$ cat src/rtl/ac_motor_pwm_deadtime_if.sv
// Gate-drive bus between the PWM/dead-time block and its environment.
// Carries the carrier, the references, the control inputs and the per-leg gate outputs.
interface ac_motor_pwm_deadtime_if #(
  parameter int unsigned N    = 3,
  parameter int unsigned W    = 24,
  parameter int unsigned DT_W = 8
);
  logic                enable;
  logic                trip;
  logic                lock;
  logic signed [W-1:0] triangle;
  logic [N*W-1:0]      ref_in;
  logic [DT_W-1:0]     dead_cyc;
  logic [N-1:0]        out_hi;
  logic [N-1:0]        out_lo;
  logic [N-1:0]        en;
  logic                tripped;

  modport master (
    output enable, trip, lock, triangle, ref_in, dead_cyc,
    input  out_hi, out_lo, en, tripped
  );

  modport slave (
    input  enable, trip, lock, triangle, ref_in, dead_cyc,
    output out_hi, out_lo, en, tripped
  );
endinterface

$ cat src/rtl/ac_motor_pwm_deadtime.sv
// N-leg sine/triangle PWM comparator with shadowed references, per-leg dead time
// and a latched fault trip driving complementary high/low gate signals.
module ac_motor_pwm_deadtime #(
  parameter int unsigned N    = 3,
  parameter int unsigned W    = 24,
  parameter int unsigned DT_W = 8
) (
  input logic                     clk,
  input logic                     reset,
  ac_motor_pwm_deadtime_if.slave  bus
);

  typedef enum logic [1:0] {S_OFF, S_HI, S_LO, S_DT} state_t;

  logic            r_tripped;
  logic            w_override;
  logic [DT_W-1:0] w_dt_load;
  logic [N-1:0]    w_hi;
  logic [N-1:0]    w_lo;
  logic [N-1:0]    w_en;

  assign w_override = !bus.enable || r_tripped || bus.trip;
  // A zero dead time still costs one blanking cycle so HI and LO never abut.
  assign w_dt_load  = (bus.dead_cyc == '0) ? DT_W'(1) : bus.dead_cyc;

  always_ff @(posedge clk) begin
    if (reset) begin
      r_tripped <= 1'b0;
    end else if (bus.trip) begin
      r_tripped <= 1'b1;
    end else if (!bus.enable) begin
      r_tripped <= 1'b0;
    end
  end

  for (genvar g = 0; g < N; g++) begin : g_leg
    state_t              r_state;
    state_t              w_state_nxt;
    logic [DT_W-1:0]     r_cnt;
    logic [DT_W-1:0]     w_cnt_nxt;
    logic signed [W-1:0] r_ref_q;
    logic signed [W-1:0] w_ref_in;
    logic                r_demand;
    logic                r_hi;
    logic                r_lo;
    logic                r_en;

    assign w_ref_in = bus.ref_in[g*W +: W];

    always_comb begin
      w_state_nxt = r_state;
      w_cnt_nxt   = r_cnt;
      if (w_override) begin
        w_state_nxt = S_OFF;
        w_cnt_nxt   = '0;
      end else begin
        case (r_state)
          S_OFF: begin
            w_state_nxt = S_DT;
            w_cnt_nxt   = w_dt_load;
          end
          S_HI: begin
            if (!r_demand) begin
              w_state_nxt = S_DT;
              w_cnt_nxt   = w_dt_load;
            end
          end
          S_LO: begin
            if (r_demand) begin
              w_state_nxt = S_DT;
              w_cnt_nxt   = w_dt_load;
            end
          end
          S_DT: begin
            // Exit side follows the demand present now, not the one at entry.
            if (r_cnt == DT_W'(1)) begin
              w_state_nxt = r_demand ? S_HI : S_LO;
              w_cnt_nxt   = '0;
            end else begin
              w_cnt_nxt = r_cnt - DT_W'(1);
            end
          end
          default: begin
            w_state_nxt = S_OFF;
            w_cnt_nxt   = '0;
          end
        endcase
      end
    end

    always_ff @(posedge clk) begin
      if (reset) begin
        r_state  <= S_OFF;
        r_cnt    <= '0;
        r_ref_q  <= '0;
        r_demand <= 1'b0;
        r_hi     <= 1'b0;
        r_lo     <= 1'b0;
        r_en     <= 1'b0;
      end else begin
        if (bus.lock || (r_state == S_OFF && bus.enable)) begin
          r_ref_q <= w_ref_in;
        end
        r_demand <= (r_ref_q > bus.triangle);
        r_state  <= w_state_nxt;
        r_cnt    <= w_cnt_nxt;
        r_hi     <= (w_state_nxt == S_HI);
        r_lo     <= (w_state_nxt == S_LO);
        r_en     <= (w_state_nxt != S_OFF);
      end
    end

    assign w_hi[g] = r_hi;
    assign w_lo[g] = r_lo;
    assign w_en[g] = r_en;
  end

  assign bus.out_hi  = w_hi;
  assign bus.out_lo  = w_lo;
  assign bus.en      = w_en;
  assign bus.tripped = r_tripped;

endmodule

$ cat src/flat_wrapper.sv
// flat-port wrapper written by rule: the top's interface ports become plain ports
module ac_motor_pwm_deadtime_flat 
#(
  parameter int unsigned N    = 3,
  parameter int unsigned W    = 24,
  parameter int unsigned DT_W = 8
)
  (clk, reset, bus_enable, bus_trip, bus_lock, bus_triangle, bus_ref_in, bus_dead_cyc, bus_out_hi, bus_out_lo, bus_en, bus_tripped);
  ac_motor_pwm_deadtime_if #(.N(N), .W(W), .DT_W(DT_W)) bus_i ();
  input logic clk;
  input logic reset;
  input wire logic [$bits(bus_i.enable)-1:0] bus_enable;
  input wire logic [$bits(bus_i.trip)-1:0] bus_trip;
  input wire logic [$bits(bus_i.lock)-1:0] bus_lock;
  input wire logic [$bits(bus_i.triangle)-1:0] bus_triangle;
  input wire logic [$bits(bus_i.ref_in)-1:0] bus_ref_in;
  input wire logic [$bits(bus_i.dead_cyc)-1:0] bus_dead_cyc;
  output wire logic [$bits(bus_i.out_hi)-1:0] bus_out_hi;
  output wire logic [$bits(bus_i.out_lo)-1:0] bus_out_lo;
  output wire logic [$bits(bus_i.en)-1:0] bus_en;
  output wire logic [$bits(bus_i.tripped)-1:0] bus_tripped;
  assign bus_i.enable = bus_enable;
  assign bus_i.trip = bus_trip;
  assign bus_i.lock = bus_lock;
  assign bus_i.triangle = bus_triangle;
  assign bus_i.ref_in = bus_ref_in;
  assign bus_i.dead_cyc = bus_dead_cyc;
  assign bus_out_hi = bus_i.out_hi;
  assign bus_out_lo = bus_i.out_lo;
  assign bus_en = bus_i.en;
  assign bus_tripped = bus_i.tripped;
  ac_motor_pwm_deadtime #(.N(N), .W(W), .DT_W(DT_W)) u_core (.clk(clk), .reset(reset), .bus(bus_i));
endmodule
$ cat config.mk
export PLATFORM = asap7
export DESIGN_NAME = ac_motor_pwm_deadtime_flat
export DESIGN_NICKNAME = d
export VERILOG_FILES = /design/src/rtl/ac_motor_pwm_deadtime_if.sv /design/src/rtl/ac_motor_pwm_deadtime.sv /design/src/flat_wrapper.sv
export SDC_FILE = /design/constraint.sdc
export NUM_CORES = 1
export LEC_CHECK = 0
export ABC_AREA = 0
export BUFFER_PORTS_ARGS = -buffer_cell BUFx4_ASAP7_75t_R
export CORE_ASPECT_RATIO = 0.6
export CORE_MARGIN = 1
export CORE_UTILIZATION = 30
export CORNER = WC
export CTS_BUF_LIST = BUFx4_ASAP7_75t_R
export DETAILED_ROUTE_END_ITERATION = 8
export GPL_ROUTABILITY_DRIVEN = 0
export GPL_TIMING_DRIVEN = 0
export PLACE_DENSITY = 0.57
export REMOVE_ABC_BUFFERS = 1
export SLEW_MARGIN = 10
export SYNTH_ARGS = -nofsm -noshare
export SYNTH_HDL_FRONTEND = slang
export SYNTH_SLANG_ARGS = --single-unit
$ cat constraint.sdc
# times in ps, capacitances in fF
create_clock -name clk -period 916 [get_ports clk]
set_input_delay 91.6 -clock clk [delete_from_list [all_inputs] [get_ports clk]]
set_output_delay 91.6 -clock clk [all_outputs]
set_load 2 [all_outputs]
$ cat asap7_excerpts/config.mk
# Some lines of asap7/config.mk
# The design's config.mk overrides what is set with ?=.
export DONT_USE_CELLS          = *x1p*_ASAP7* *xp*_ASAP7*
export DONT_USE_CELLS          += SDF* ICG*
export PLACE_DENSITY ?= 0.60
export MIN_ROUTING_LAYER       ?= M2
export MIN_CLK_ROUTING_LAYER   ?= M4
export MAX_ROUTING_LAYER       ?= M7
$ cat asap7_excerpts/tech.lef
# Some lines of asap7/lef/asap7_tech_1x_201209.lef
LAYER M2
  TYPE ROUTING ;
  DIRECTION HORIZONTAL ;
  WIDTH 0.018 ;
  PITCH 0.045 0.036 ;
END M2
LAYER M3
  TYPE ROUTING ;
  DIRECTION VERTICAL ;
  PITCH 0.036 ;
  WIDTH 0.018 ;
END M3
LAYER M4
  TYPE ROUTING ;
  DIRECTION HORIZONTAL ;
  PITCH 0.048 ;
  WIDTH 0.024 ;
END M4
LAYER M5
  TYPE ROUTING ;
  DIRECTION VERTICAL ;
  PITCH 0.048 ;
  WIDTH 0.024 ;
END M5
LAYER M6
  TYPE ROUTING ;
  DIRECTION HORIZONTAL ;
  PITCH 0.064 ;
  WIDTH 0.032 ;
END M6
LAYER M7
  TYPE ROUTING ;
  DIRECTION VERTICAL ;
  PITCH 0.064 ;
  WIDTH 0.032 ;
  TYPE ROUTING ;
  DIRECTION VERTICAL ;
END M7
# Some lines of asap7/lef/asap7sc7p5t_28_R_1x_220121a.lef
SITE asap7sc7p5t
  CLASS CORE ;
  SIZE 0.054 BY 0.270 ;
END asap7sc7p5t
$ cat asap7_excerpts/setRC.tcl
# Some lines of asap7/setRC.tcl
# Resistance in kohm and capacitance in fF, per um of wire. Final timing uses extracted values instead.
set_layer_rc -layer M2 -resistance 4.62311E-02 -capacitance 1.84542E-01
set_layer_rc -layer M3 -resistance 3.63251E-02 -capacitance 1.53955E-01
set_layer_rc -layer M4 -resistance 2.03083E-02 -capacitance 1.89434E-01
set_layer_rc -layer M5 -resistance 1.93005E-02 -capacitance 1.71593E-01
set_layer_rc -layer M6 -resistance 1.18619E-02 -capacitance 1.76146E-01
set_layer_rc -layer M7 -resistance 1.25311E-02 -capacitance 1.47030E-01
set_wire_rc -signal -resistance 3.23151E-02 -capacitance 1.73323E-01
set_wire_rc -clock -resistance 5.13971E-02 -capacitance 1.44549E-01
$ cat asap7_excerpts/cells.lib
/* An excerpt, not the whole library; the values are those that the flow read. Cells: for some kinds
   of gate, the type with the most instances after synthesis (run 1). It also covers part of the
   worst setup path after synthesis (run 1). Some of that path's arcs have their delay table, with
   only the index points near the path's slews and loads. Where several tables fit an arc's edges,
   the slowest sets its delay; tables that set no delay on this path are left out. Units and nominal
   conditions, the same in each file, are given once. Everything else is left out. */
/* asap7/lib/NLDM/asap7sc7p5t_AO_RVT_SS_nldm_211120.lib.gz */
library (asap7sc7p5t_AO_RVT_SS_nldm_211120) {
  delay_model : table_lookup;
  capacitive_load_unit (1,ff);
  leakage_power_unit : "1pW";
  time_unit : "1ps";
  voltage_unit : "1V";
  input_threshold_pct_fall : 50;
  input_threshold_pct_rise : 50;
  nom_temperature : 100;
  nom_voltage : 0.63;
  output_threshold_pct_fall : 50;
  output_threshold_pct_rise : 50;
  slew_lower_threshold_pct_fall : 10;
  slew_lower_threshold_pct_rise : 10;
  slew_upper_threshold_pct_fall : 90;
  slew_upper_threshold_pct_rise : 90;
  operating_conditions (PVT_0P63V_100C) {
    process : 1;
    temperature : 100;
    voltage : 0.63;
  }
  lu_table_template (delay_template_7x7_x1) {
    variable_1 : input_net_transition;
    variable_2 : total_output_net_capacitance;
  }
  cell (AO21x1_ASAP7_75t_R) {
    area : 0.08748;
    pin (Y) {
      direction : output;
      function : "(A1 * A2) + (B)";
      max_capacitance : 46.08;
      timing () {
        related_pin : "A1";
        timing_sense : positive_unate;
        timing_type : combinational;
        cell_rise (delay_template_7x7_x1) {
          index_1 ("20, 40");
          index_2 ("0.72, 1.44, 2.88");
          values ( \
            "28.2136, 33.4025, 43.0214", \
            "32.5675, 37.8214, 47.4855" \
          );
        }
      }
    }
    pin (A1) {
      direction : input;
      capacitance : 0.514506;
      rise_capacitance : 0.514506;
      fall_capacitance : 0.50706;
    }
    pin (A2) {
      direction : input;
      capacitance : 0.528252;
      rise_capacitance : 0.528014;
      fall_capacitance : 0.528252;
    }
    pin (B) {
      direction : input;
      capacitance : 0.529141;
      rise_capacitance : 0.525341;
      fall_capacitance : 0.529141;
    }
  }
}
/* asap7/lib/NLDM/asap7sc7p5t_INVBUF_RVT_SS_nldm_220122.lib.gz */
library (asap7sc7p5t_INVBUF_RVT_SS_nldm_211120) {
  lu_table_template (delay_template_7x7_x1) {
    variable_1 : input_net_transition;
    variable_2 : total_output_net_capacitance;
  }
  cell (BUFx2_ASAP7_75t_R) {
    area : 0.0729;
    leakage_power () {
      value : 1885.9;
    }
    pin (Y) {
      direction : output;
      function : "A";
      max_capacitance : 92.16;
    }
    pin (A) {
      direction : input;
      capacitance : 0.5065;
      rise_capacitance : 0.5065;
      fall_capacitance : 0.506375;
    }
  }
  cell (BUFx4f_ASAP7_75t_R) {
    area : 0.11664;
    pin (Y) {
      direction : output;
      function : "A";
      max_capacitance : 184.32;
      timing () {
        related_pin : "A";
        timing_sense : positive_unate;
        timing_type : combinational;
        cell_fall (delay_template_7x7_x1) {
          index_1 ("5, 10, 20");
          index_2 ("2.88, 5.76");
          values ( \
            "26.1504, 30.6915", \
            "27.8293, 32.3854", \
            "31.4615, 36.0107" \
          );
        }
      }
    }
    pin (A) {
      direction : input;
      capacitance : 0.948612;
      rise_capacitance : 0.948612;
      fall_capacitance : 0.947817;
    }
  }
}
/* asap7/lib/NLDM/asap7sc7p5t_SEQ_RVT_SS_nldm_220123.lib */
library (asap7sc7p5t_SEQ_RVT_SS_nldm_220123) {
  cell (DFFHQNx1_ASAP7_75t_R) {
    area : 0.2916;
    leakage_power () {
      value : 3148.24;
    }
    pin (QN) {
      direction : output;
      function : "IQN";
      max_capacitance : 46.08;
    }
    pin (CLK) {
      direction : input;
      capacitance : 0.446638;
      rise_capacitance : 0.446567;
      fall_capacitance : 0.446638;
    }
    pin (D) {
      direction : input;
      capacitance : 0.524726;
      rise_capacitance : 0.524726;
      fall_capacitance : 0.518657;
    }
    ff (IQN,IQNN) {
      clocked_on : "CLK";
      next_state : "!D";
    }
  }
}
/* asap7/lib/NLDM/asap7sc7p5t_SIMPLE_RVT_SS_nldm_211120.lib.gz */
library (asap7sc7p5t_SIMPLE_RVT_SS_nldm_211120) {
  lu_table_template (delay_template_7x7_x1) {
    variable_1 : input_net_transition;
    variable_2 : total_output_net_capacitance;
  }
  cell (AND5x1_ASAP7_75t_R) {
    area : 0.11664;
    pin (Y) {
      direction : output;
      function : "(A * B * C * D * E)";
      max_capacitance : 368.64;
      timing () {
        related_pin : "E";
        timing_sense : positive_unate;
        timing_type : combinational;
        cell_rise (delay_template_7x7_x1) {
          index_1 ("10, 20, 40");
          index_2 ("5.76, 11.52");
          values ( \
            "92.8957, 130.662", \
            "94.8604, 132.645", \
            "98.1136, 135.908" \
          );
        }
      }
    }
    pin (A) {
      direction : input;
      capacitance : 0.481024;
      rise_capacitance : 0.479277;
      fall_capacitance : 0.481024;
    }
    pin (B) {
      direction : input;
      capacitance : 0.433086;
      rise_capacitance : 0.433086;
      fall_capacitance : 0.423627;
    }
    pin (C) {
      direction : input;
      capacitance : 0.431762;
      rise_capacitance : 0.431762;
      fall_capacitance : 0.420615;
    }
    pin (D) {
      direction : input;
      capacitance : 0.431474;
      rise_capacitance : 0.431474;
      fall_capacitance : 0.420947;
    }
    pin (E) {
      direction : input;
      capacitance : 0.469494;
      rise_capacitance : 0.469494;
      fall_capacitance : 0.456673;
    }
  }
  cell (NAND2x1_ASAP7_75t_R) {
    area : 0.08748;
    leakage_power () {
      value : 1019.9;
    }
    pin (Y) {
      direction : output;
      function : "(!A) + (!B)";
      max_capacitance : 46.08;
    }
    pin (A) {
      direction : input;
      capacitance : 0.924899;
      rise_capacitance : 0.924899;
      fall_capacitance : 0.89242;
    }
    pin (B) {
      direction : input;
      capacitance : 0.924444;
      rise_capacitance : 0.924352;
      fall_capacitance : 0.924444;
    }
  }
  cell (XOR2x2_ASAP7_75t_R) {
    area : 0.16038;
    pin (Y) {
      direction : output;
      function : "(A * !B) + (!A * B)";
      max_capacitance : 92.16;
      timing () {
        related_pin : "B";
        timing_sense : negative_unate;
        timing_type : combinational;
        when : "A";
        cell_rise (delay_template_7x7_x1) {
          index_1 ("10, 20");
          index_2 ("1.44, 2.88");
          values ( \
            "49.7618, 55.7399", \
            "53.2917, 59.2748" \
          );
        }
      }
    }
    pin (A) {
      direction : input;
      capacitance : 0.847255;
      rise_capacitance : 0.783507;
      fall_capacitance : 0.847255;
    }
    pin (B) {
      direction : input;
      capacitance : 0.901156;
      rise_capacitance : 0.901156;
      fall_capacitance : 0.893152;
    }
  }
}
==> Use of the excerpt's cells after synthesis (run 1) <==
{ "synth_cells_by_type": {"columns": ["cell_type", "n", "area_um2"], "rows": [
  ["BUFx2", 121, 8.821],
  ["DFFHQNx1", 113, 32.951],
  ["NAND2x1", 100, 8.748],
  ["XOR2x2", 41, 6.576],
  ["AO21x1", 30, 2.624],
  ["AND5x1", 12, 1.400],
  ["BUFx4f", 7, 0.816],
  ["other types (33)", 399, 42.646],
  ["all cells", 823, 104.582]
]} }

==> Cell delays on the worst setup path before layout (run 1) <==
OpenSTA, ideal clock, no wires.
{ "synth_launch": {"kind": "in2reg", "input_arrival_ps": 91.6} }
{ "synth_path_arcs": {"columns": ["cell_type", "pins", "edge_in_out", "in_slew_ps", "fanout", "load_cap_fF", "arc_delay_ps", "out_arrival_ps"], "rows": [
  ["BUFx4f", "A->Y", "fall->fall", 0.0, 6, 4.65, 27.3, 118.9],
  ["XOR2x2", "B->Y", "fall->rise", 19.0, 1, 0.47, 48.9, 167.8],
  ["AND5x1", "E->Y", "rise->rise", 13.9, 1, 0.87, 61.6, 229.3],
  ["AND5x2", "E->Y", "rise->rise", 27.5, 3, 2.05, 65.5, 294.8],
  ["AO21x1", "A1->Y", "rise->rise", 30.3, 1, 0.83, 31.3, 326.1],
  ["AO211x2", "A1->Y", "rise->rise", 19.2, 1, 0.38, 38.4, 364.5],
  ["OA211x2", "C->Y", "rise->rise", 13.8, 1, 0.59, 37.7, 402.2],
  ["BUFx3", "A->Y", "rise->rise", 17.4, 1, 0.52, 23.8, 426.0]
]} }
{ "synth_capture": {"arrival_ps": 426.0, "required_ps": 888.7, "setup_slack_ps": 462.7} }

==> results of run 1 <==
-- layout by cell type, fill, tap and decap left out, drive strengths merged, types with 9 or more instances in the layout --
master and n:
XOR2 46, OR2 18, NAND2 100, XNOR2 12
AO221 15, INV 63, OAI21 17, NOR2 28
OAI22 9, OA21 21, AND3 18, MAJ 14
AND4 16, DFFHQN 113, AND2 19, BUF 156
AND5 14, AO21 30, AOI21 12, OA211 86
OR3 14
-- synth_stat cells, types with 4 or more instances --
master / instances
BUFx2: 121
DFFHQNx1: 113
NAND2x1: 100
OA211x2: 86
INVx1: 50
XOR2x2: 41
AO21x1: 30
NOR2x1: 28
OA21x2: 21
AND2x2: 19
AND3x1: 18
OR2x2: 18
OAI21x1: 17
AO221x1: 15
AND4x1: 14
MAJx2: 14
OR3x1: 14
AND5x1: 12
AOI21x1: 12
XNOR2x2: 12
OAI22x1: 9
BUFx4f: 7
AO32x1: 6
BUFx6f: 6
OA22x2: 6
OR4x1: 6
XOR2x1: 5
BUFx3: 4
-- how the worst max path moves through the flow --
stage	cells after the start	slack [ps]	endpoint
after global routing	8	400	u_core.g_leg[0].r_ref_q[4]
after floorplan	3	417	u_core.g_leg[2].r_ref_q[0]
after detailed placement	9	425	u_core.g_leg[0].r_ref_q[6]
after global placement	5	271	u_core.g_leg[1].r_cnt[0]
after CTS	8	424	u_core.g_leg[0].r_ref_q[0]
final	8	424	u_core.g_leg[0].r_ref_q[0]
-- report_power, final --
part | total [mW] | internal, mW | switching [mW]
clock network | 0.0785 | 0.0315 | 0.0470
registers | 0.132 | 0.123 | 0.00880
logic | 0.0680 | 0.0406 | 0.0264
-- kinds of logic after synthesis --
logic type,share of synthesized area
and+or+nand+nor,0.210
xor gates and xnor gates,0.0896
adders and majority gates,0.0176
buffers and inverters,0.125
AOI/OAI and AO/OA,0.243
DFF,0.315
-- flip-flops by register name (all words and copies together), names as in the netlist --
register,flops
u_core.g_leg.r_ref_q,72
u_core.g_leg.r_cnt,24
u_core.bus.tripped,1
u_core.g_leg.r_hi,3
u_core.g_leg.r_demand,3
u_core.g_leg.r_en,1
u_core.g_leg.r_lo,3
u_core.g_leg.r_state,6
-- per-stage QoR --
step,total power [mW],cell area [µm²],utilization,cells
finish,0.278,115,0.334,960
global route,0.289,115,0.334,960
CTS,0.280,115,0.334,960
detailed placement,0.204,112,0.326,929
global placement,0.203,109,0.317,909
floorplan,0.182,93.7,-,685
-- routing by layer --
| metal | up-vias | global-route usage | routed length [µm] |
|---|---|---|---|
| M7 | - | 0 | 0 |
| M6 | 0 | 0 | 0 |
| M5 | 0 | 0.0259 | 121 |
| M4 | 96 | 0.0262 | 209 |
| M3 | 398 | 0.104 | 888 |
| M2 | 3884 | 0.177 | 1110 |
| M1 | 2830 | - | - |
-- final cells by class --
type	instances	area, µm²
fillers	1575	229
multi-input cells	522	58.6
flip-flops and latches	113	33.0
repair buffers	138	15.2
well taps	106	3.09
inverters	50	2.22
clock buffers	18	1.84
clock inverters	13	0.919
==> summary.txt, run 1 <==
Power
  – Cell area power density: between 2000 and 2500 nW/µm²
  – Worst VDD drop: around 0.56 mV
  – Leak pwr: 1350 nW

Hold path
  – Worst min path class: in -> reg
  – Hold Path Cell Cnt: 2
  – Hold Startpoint: bus_ref_in[19]
  – Hold endpoint: u_core.g_leg[0].r_ref_q[19]

Layout
  – Final net count: 951
  – ANT cells: 0
  – Share of cells above drive strength 1: 0.464
  – Layout area overhead: 9.79%

Worst setup path
  – Worst r2r src: u_core.g_leg[0].r_state[0]
  – Crit path max-delay cell type: DFFHQNx1
  – Reg2Reg Depth: 8
  – CP top delay family: simple AND/OR/NAND/NOR gates
  – Critical-path cell list: AND3x1 -> NOR2x1 -> BUFx6f -> BUFx6f -> BUFx6f -> BUFx6f -> NAND2x1 -> OA211x2
  – Slowest stage delay, CP: 121 ps
  – Worst Setup Start Kind: flip-flop
  – CP Capture Type: flip-flop
  – Crit path kind: reg -> reg
  – Crit Path Max Fanout: 10
  – CP Launch Point: u_core.g_leg[0].r_state[0]
  – Critical path's most frequent cell: BUFx6f
  – Crit path arrival time: just under 600 ps
  – Reg-to-reg critical path endpoint: u_core.g_leg[0].r_ref_q[0]
  – CP bufs+invs: 4
  – Reg2reg setup slack: 424 ps
  – Worst Path Required: about 1000 ps

Logic synthesis
  – Avg Inst Size Synth: ~0.13 µm²
  – Count of cell types in the netlist: 40
  – Leading area contributor after synthesis: DFFHQNx1
  – Synth Cell Area: roughly 100 µm²
  – Register bit total from synthesis: 113
  – Async set or reset register ratio after synthesis: 0
  – Seq/Total Area, Yosys: 0.315
  – Cells after synthesis: 823
  – Share of Yosys cell area claimed by the top area cell type: 0.315
  – Synth Flop Type: DFFHQNx1
  – Main area contributors after synthesis: DFFHQNx1 (32%), OA211x2 (9.6%), BUFx2 (8.4%)
  – YS warnings: 1

Clock tree
  – Post CTS Setup Buffer Count: 0
  – CTS tree: done
  – Clk Latency, worst-skew pair: approximately 110 ps
  – Clock transition at the registers of the reported paths: between 30 and 40 ps
  – CTS H-tree lvls: 4
  – CTS Buf Count: 17
  – Clock buffer depth: 2
  – Root buffer cell: BUFx4
  – # hold bufs at CTS: 0
  – CTS Sinks: 113
  – PostCTS Resize Cnt: 0

Timing
  – Worst Max-Slew Pin Slew: about 160 ps
  – Worst Slack Setup Final: between 400 and 500 ps
  – Setup Skew: ~9.6 ps
  – Fin crit share: 0.537
  – Final Hold Viols: 0
  – Final hold slack: about 36 ps
  – Total negative slack: 0 ps
  – Fin. max-slew vios: 0
  – Setup violators final: 0
  – Fmax achieved: 2030 MHz
  – RSZ-0062 raised after global routing: no
  – Tmin final: 492 ps
  – Max_slew headroom: 0.488

Place
  – Dpl hpwl: 1790 µm
  – Placement Setup Slack: between 400 and 500 ps
  – IO Port Bufs: 118

Job
  – Max Cap Viol: 0

Floorplan
  – Die footprint: about 430 µm²
  – Core region area: between 300 and 400 µm²
  – Die H: roughly 16 µm
  – Die Width: approximately 26 µm
  – # rows: 53
  – Initial Util: 0.304
  – Top Ports: roughly 120

Outcome
  – Status: completed

Routing
  – 1st-pass router iterations: 4
  – DRT iter0 DRCs: 123
  – Routed via count: about 7.2k
  – Routed Antenna Nets: 0
  – Vias per cell: 7.51
  – DRC: 0
  – Total wire length: between 2000 and 2500 µm
  – Routed length per instance: between 2 and 2.5 µm

Global route
  – Tot GR Track Use: 0.0671
  – Total overflow reported by the global router: 0
  – Vias in the first global route: approximately 6.5k
  – First-pass GRT wire length: roughly 3500 µm
  – Largest net degree at the start of global routing: 39
Note: power is estimated with default switching activity, not from simulation.
==> inputs of run 2 (changes only) <==
PLACE_DENSITY = 0.59   (was 0.57)
clock period = 440 ps   (was 916 ps; I/O delays follow)
==> run 2 against run 1 <==
- first-iteration DRC count grew 44%
- largest cell class unchanged
- setup slack lost 420 ps
- clock power grew 100%
- highest routed layer unchanged
==> summary.txt, run 2 (synthesized netlist as in run 1, its figures left out) <==
Timing
  – Final hold slack: 15.0 ps (-20.8 ps)
  – Worst Slack Setup Final: 8.69 ps (-415 ps)
  – Fin crit share: 0.980 (+0.443)
  – Fmax achieved: 2320 MHz (+14%)
  – Worst Max-Slew Pin Slew: 155 ps (-9.20 ps)
  – Fin. max-slew vios: 0 (unchanged)
  – Final Hold Viols: 0 (unchanged)
  – Max_slew headroom: 0.516 (+0.0287)
  – Setup Skew: 10.8 ps (+1.21 ps)
  – Total negative slack: 0 ps (unchanged)
  – Setup violators final: 0 (unchanged)
  – RSZ-0062 raised after global routing: yes
  – Tmin final: 431 ps (-60.8 ps)

Layout
  – Largest register FFs: 72 (unchanged)
  – Sequential cell area: 33.0 µm² (unchanged)
  – # fillers: 1565 (-0.63%)
  – Share of cells above drive strength 1: 0.525 (+0.0610)
  – Layout area overhead: 16.8%
  – Multi-input gate area: 59.0 µm² (+0.65%)
  – Final net count: 1051 (+11%)
  – Non-Filler Instances: 1057 (+10%)
  – Most frequent cells in the layout: BUFx4 (137), DFFHQNx1 (113), NAND2x1 (99), BUFx2 (99), OA211x2 (86)
  – ANT cells: 0 (unchanged)
  – Most flop-heavy register: u_core.g_leg.r_ref_q
  – Top flop regs: u_core.g_leg.r_ref_q: 72 flops, u_core.g_leg.r_cnt: 24 flops, u_core.g_leg.r_state: 6 flops
  – Commonest non-fill, non-tap cell in the layout: BUFx4

Routing
  – Routed via count: 7586 (+5.2%)
  – Total wire length: 2380 µm (+2.1%)
  – Routed Antenna Nets: 0 (unchanged)
  – Routed length per instance: 2.25 µm (-7.3%)
  – Vias per cell: 7.18 (-4.4%)
  – DRT iter0 DRCs: 177 (+44%)
  – 1st-pass router iterations: 4 (unchanged)
  – DRC: 0 (unchanged)

Hold path
  – Worst min path class: in -> reg

Clock tree
  – CTS Sinks: 113 (unchanged)
  – Clock transition at the registers of the reported paths: 32 ps (-5 ps)
  – Clk Latency, worst-skew pair: 115 ps (+2 ps)
  – Root buffer cell: BUFx4
  – Clock buffer depth: 2 (unchanged)
  – CTS tree: done
  – CTS Buf Count: 17 (unchanged)
  – CTS H-tree lvls: 4 (unchanged)

Global route
  – Routing usage on M3: 0.113 (+0.00892)
  – Total overflow reported by the global router: 0 (unchanged)
  – M2 Usage GRT: 0.176 (-0.00143)
  – Largest net degree at the start of global routing: 32 (-18%)
  – Vias in the first global route: 6980 (+6.8%)
  – Tot GR Track Use: 0.0676 (+0.000520)
  – Routing usage on M4: 0.0264 (+0.000181)
  – Busiest grt layer: M2
  – First-pass GRT wire length: 3580 µm (+1.2%)

Worst setup path
  – Crit path arrival time: 538 ps (-45 ps)
  – Worst Path Required: 547 ps (-460 ps)
  – Critical path's most frequent cell: OR4x1
  – Worst Setup Start Kind: flip-flop
  – Slowest stage delay, CP: 88 ps (-34 ps)
  – Crit Path Max Fanout: 2 (-8)
  – Critical-path cell list: XOR2x2 -> AND4x2 -> NAND2x2 -> OR4x1 -> OR4x1 -> OA211x2
  – CP Capture Type: flip-flop
  – Crit path max-delay cell type: DFFHQNx1
  – Crit path kind: reg -> reg

Place
  – Dpl hpwl: 1790 µm (about the same)
  – IO Port Bufs: 118 (unchanged)
  – Placement Setup Slack: -21.3 ps (-446 ps)
  – DP Cell Count: 930 (+0.11%)

Power
  – Worst VDD drop: 1.14 mV (+100%)
  – Leak pwr: 1450 nW (+7.2%)
  – Cell area power density: 4790 nW/µm² (+98%)
  – Total power: 0.586 mW (+110%)

Floorplan
  – # rows: 53 (unchanged)
  – Core region area: 344 µm² (unchanged)
  – Die footprint: 430 µm² (unchanged)
  – Initial Util: 0.304 (unchanged)
  – Die Width: 26.1 µm (unchanged)
  – Top Ports: 119 (unchanged)
  – Die H: 16.5 µm (unchanged)

Job
  – Max Cap Viol: 0 (unchanged)

Outcome
  – Status: completed
## run 2: cell types whose count changed in the layout (fill, tap and decap cells not counted), sizes merged
cell / delta
BUF: +101
INV: -4
## run 2: layout make-up
class                           instances  share of cell area
Inverter                               50              0.0181
Timing Repair Buffer                  238               0.184
Clock buffer                           19              0.0159
Sequential cell                       113               0.270
Tap cell                              106              0.0253
Clock inverter                          9             0.00489
Multi-Input combinational cell        522               0.483
## run 2: final timing paths
path,startpoint,to,slack [ps],depth (start not counted)
max,u_core.g_leg[2].r_ref_q[19],u_core.g_leg[2].r_demand,9,6
min reg2reg,u_core.g_leg[2].r_cnt[6],u_core.g_leg[2].r_cnt[6],99,2
min,bus_ref_in[52],u_core.g_leg[2].r_ref_q[4],15,3
max reg2reg,u_core.g_leg[2].r_ref_q[19],u_core.g_leg[2].r_demand,9,6
## run 2: power breakdown
part	leakage [nW]	internal (mW)	switching [mW]	total, mW
Combinational	1090	0.0940	0.0602	0.155
Clock	39.5	0.0655	0.0920	0.158
Sequential	315	0.255	0.0173	0.273
## run 2: repair_timing
action / CTS / global route
hold buffers: 74 / 7
gates resized for setup: 5 / 1
setup buffers: 8 / 10
pin swaps: 5 / 2
setup endpoints to repair: 15 / 11
hold endpoints to repair: 74 / 6
gates cloned: 0 / 0
## run 2: layer usage
layer	part of all wire	vias up	routed length (µm)
M4	0.081	88	192
M5	0.037	0	87
M6	0	0	0
M1	-	3026	-
M2	0.47	4098	1120
M3	0.41	374	975
M7	0	-	0
## run 2: metrics by stage
step                area, µm²   util
floorplan                93.7      -
global placement          109  0.317
detailed placement        112  0.326
CTS                       121  0.352
global route              122  0.355
finish                    122  0.355
## run 2: worst max-delay path, delay by kind of cell, from the launching register on
family          cells  cell delay, ps
simple gates        4             220
flops               1              88
compound gates      1              61
xor+xnor            1              56
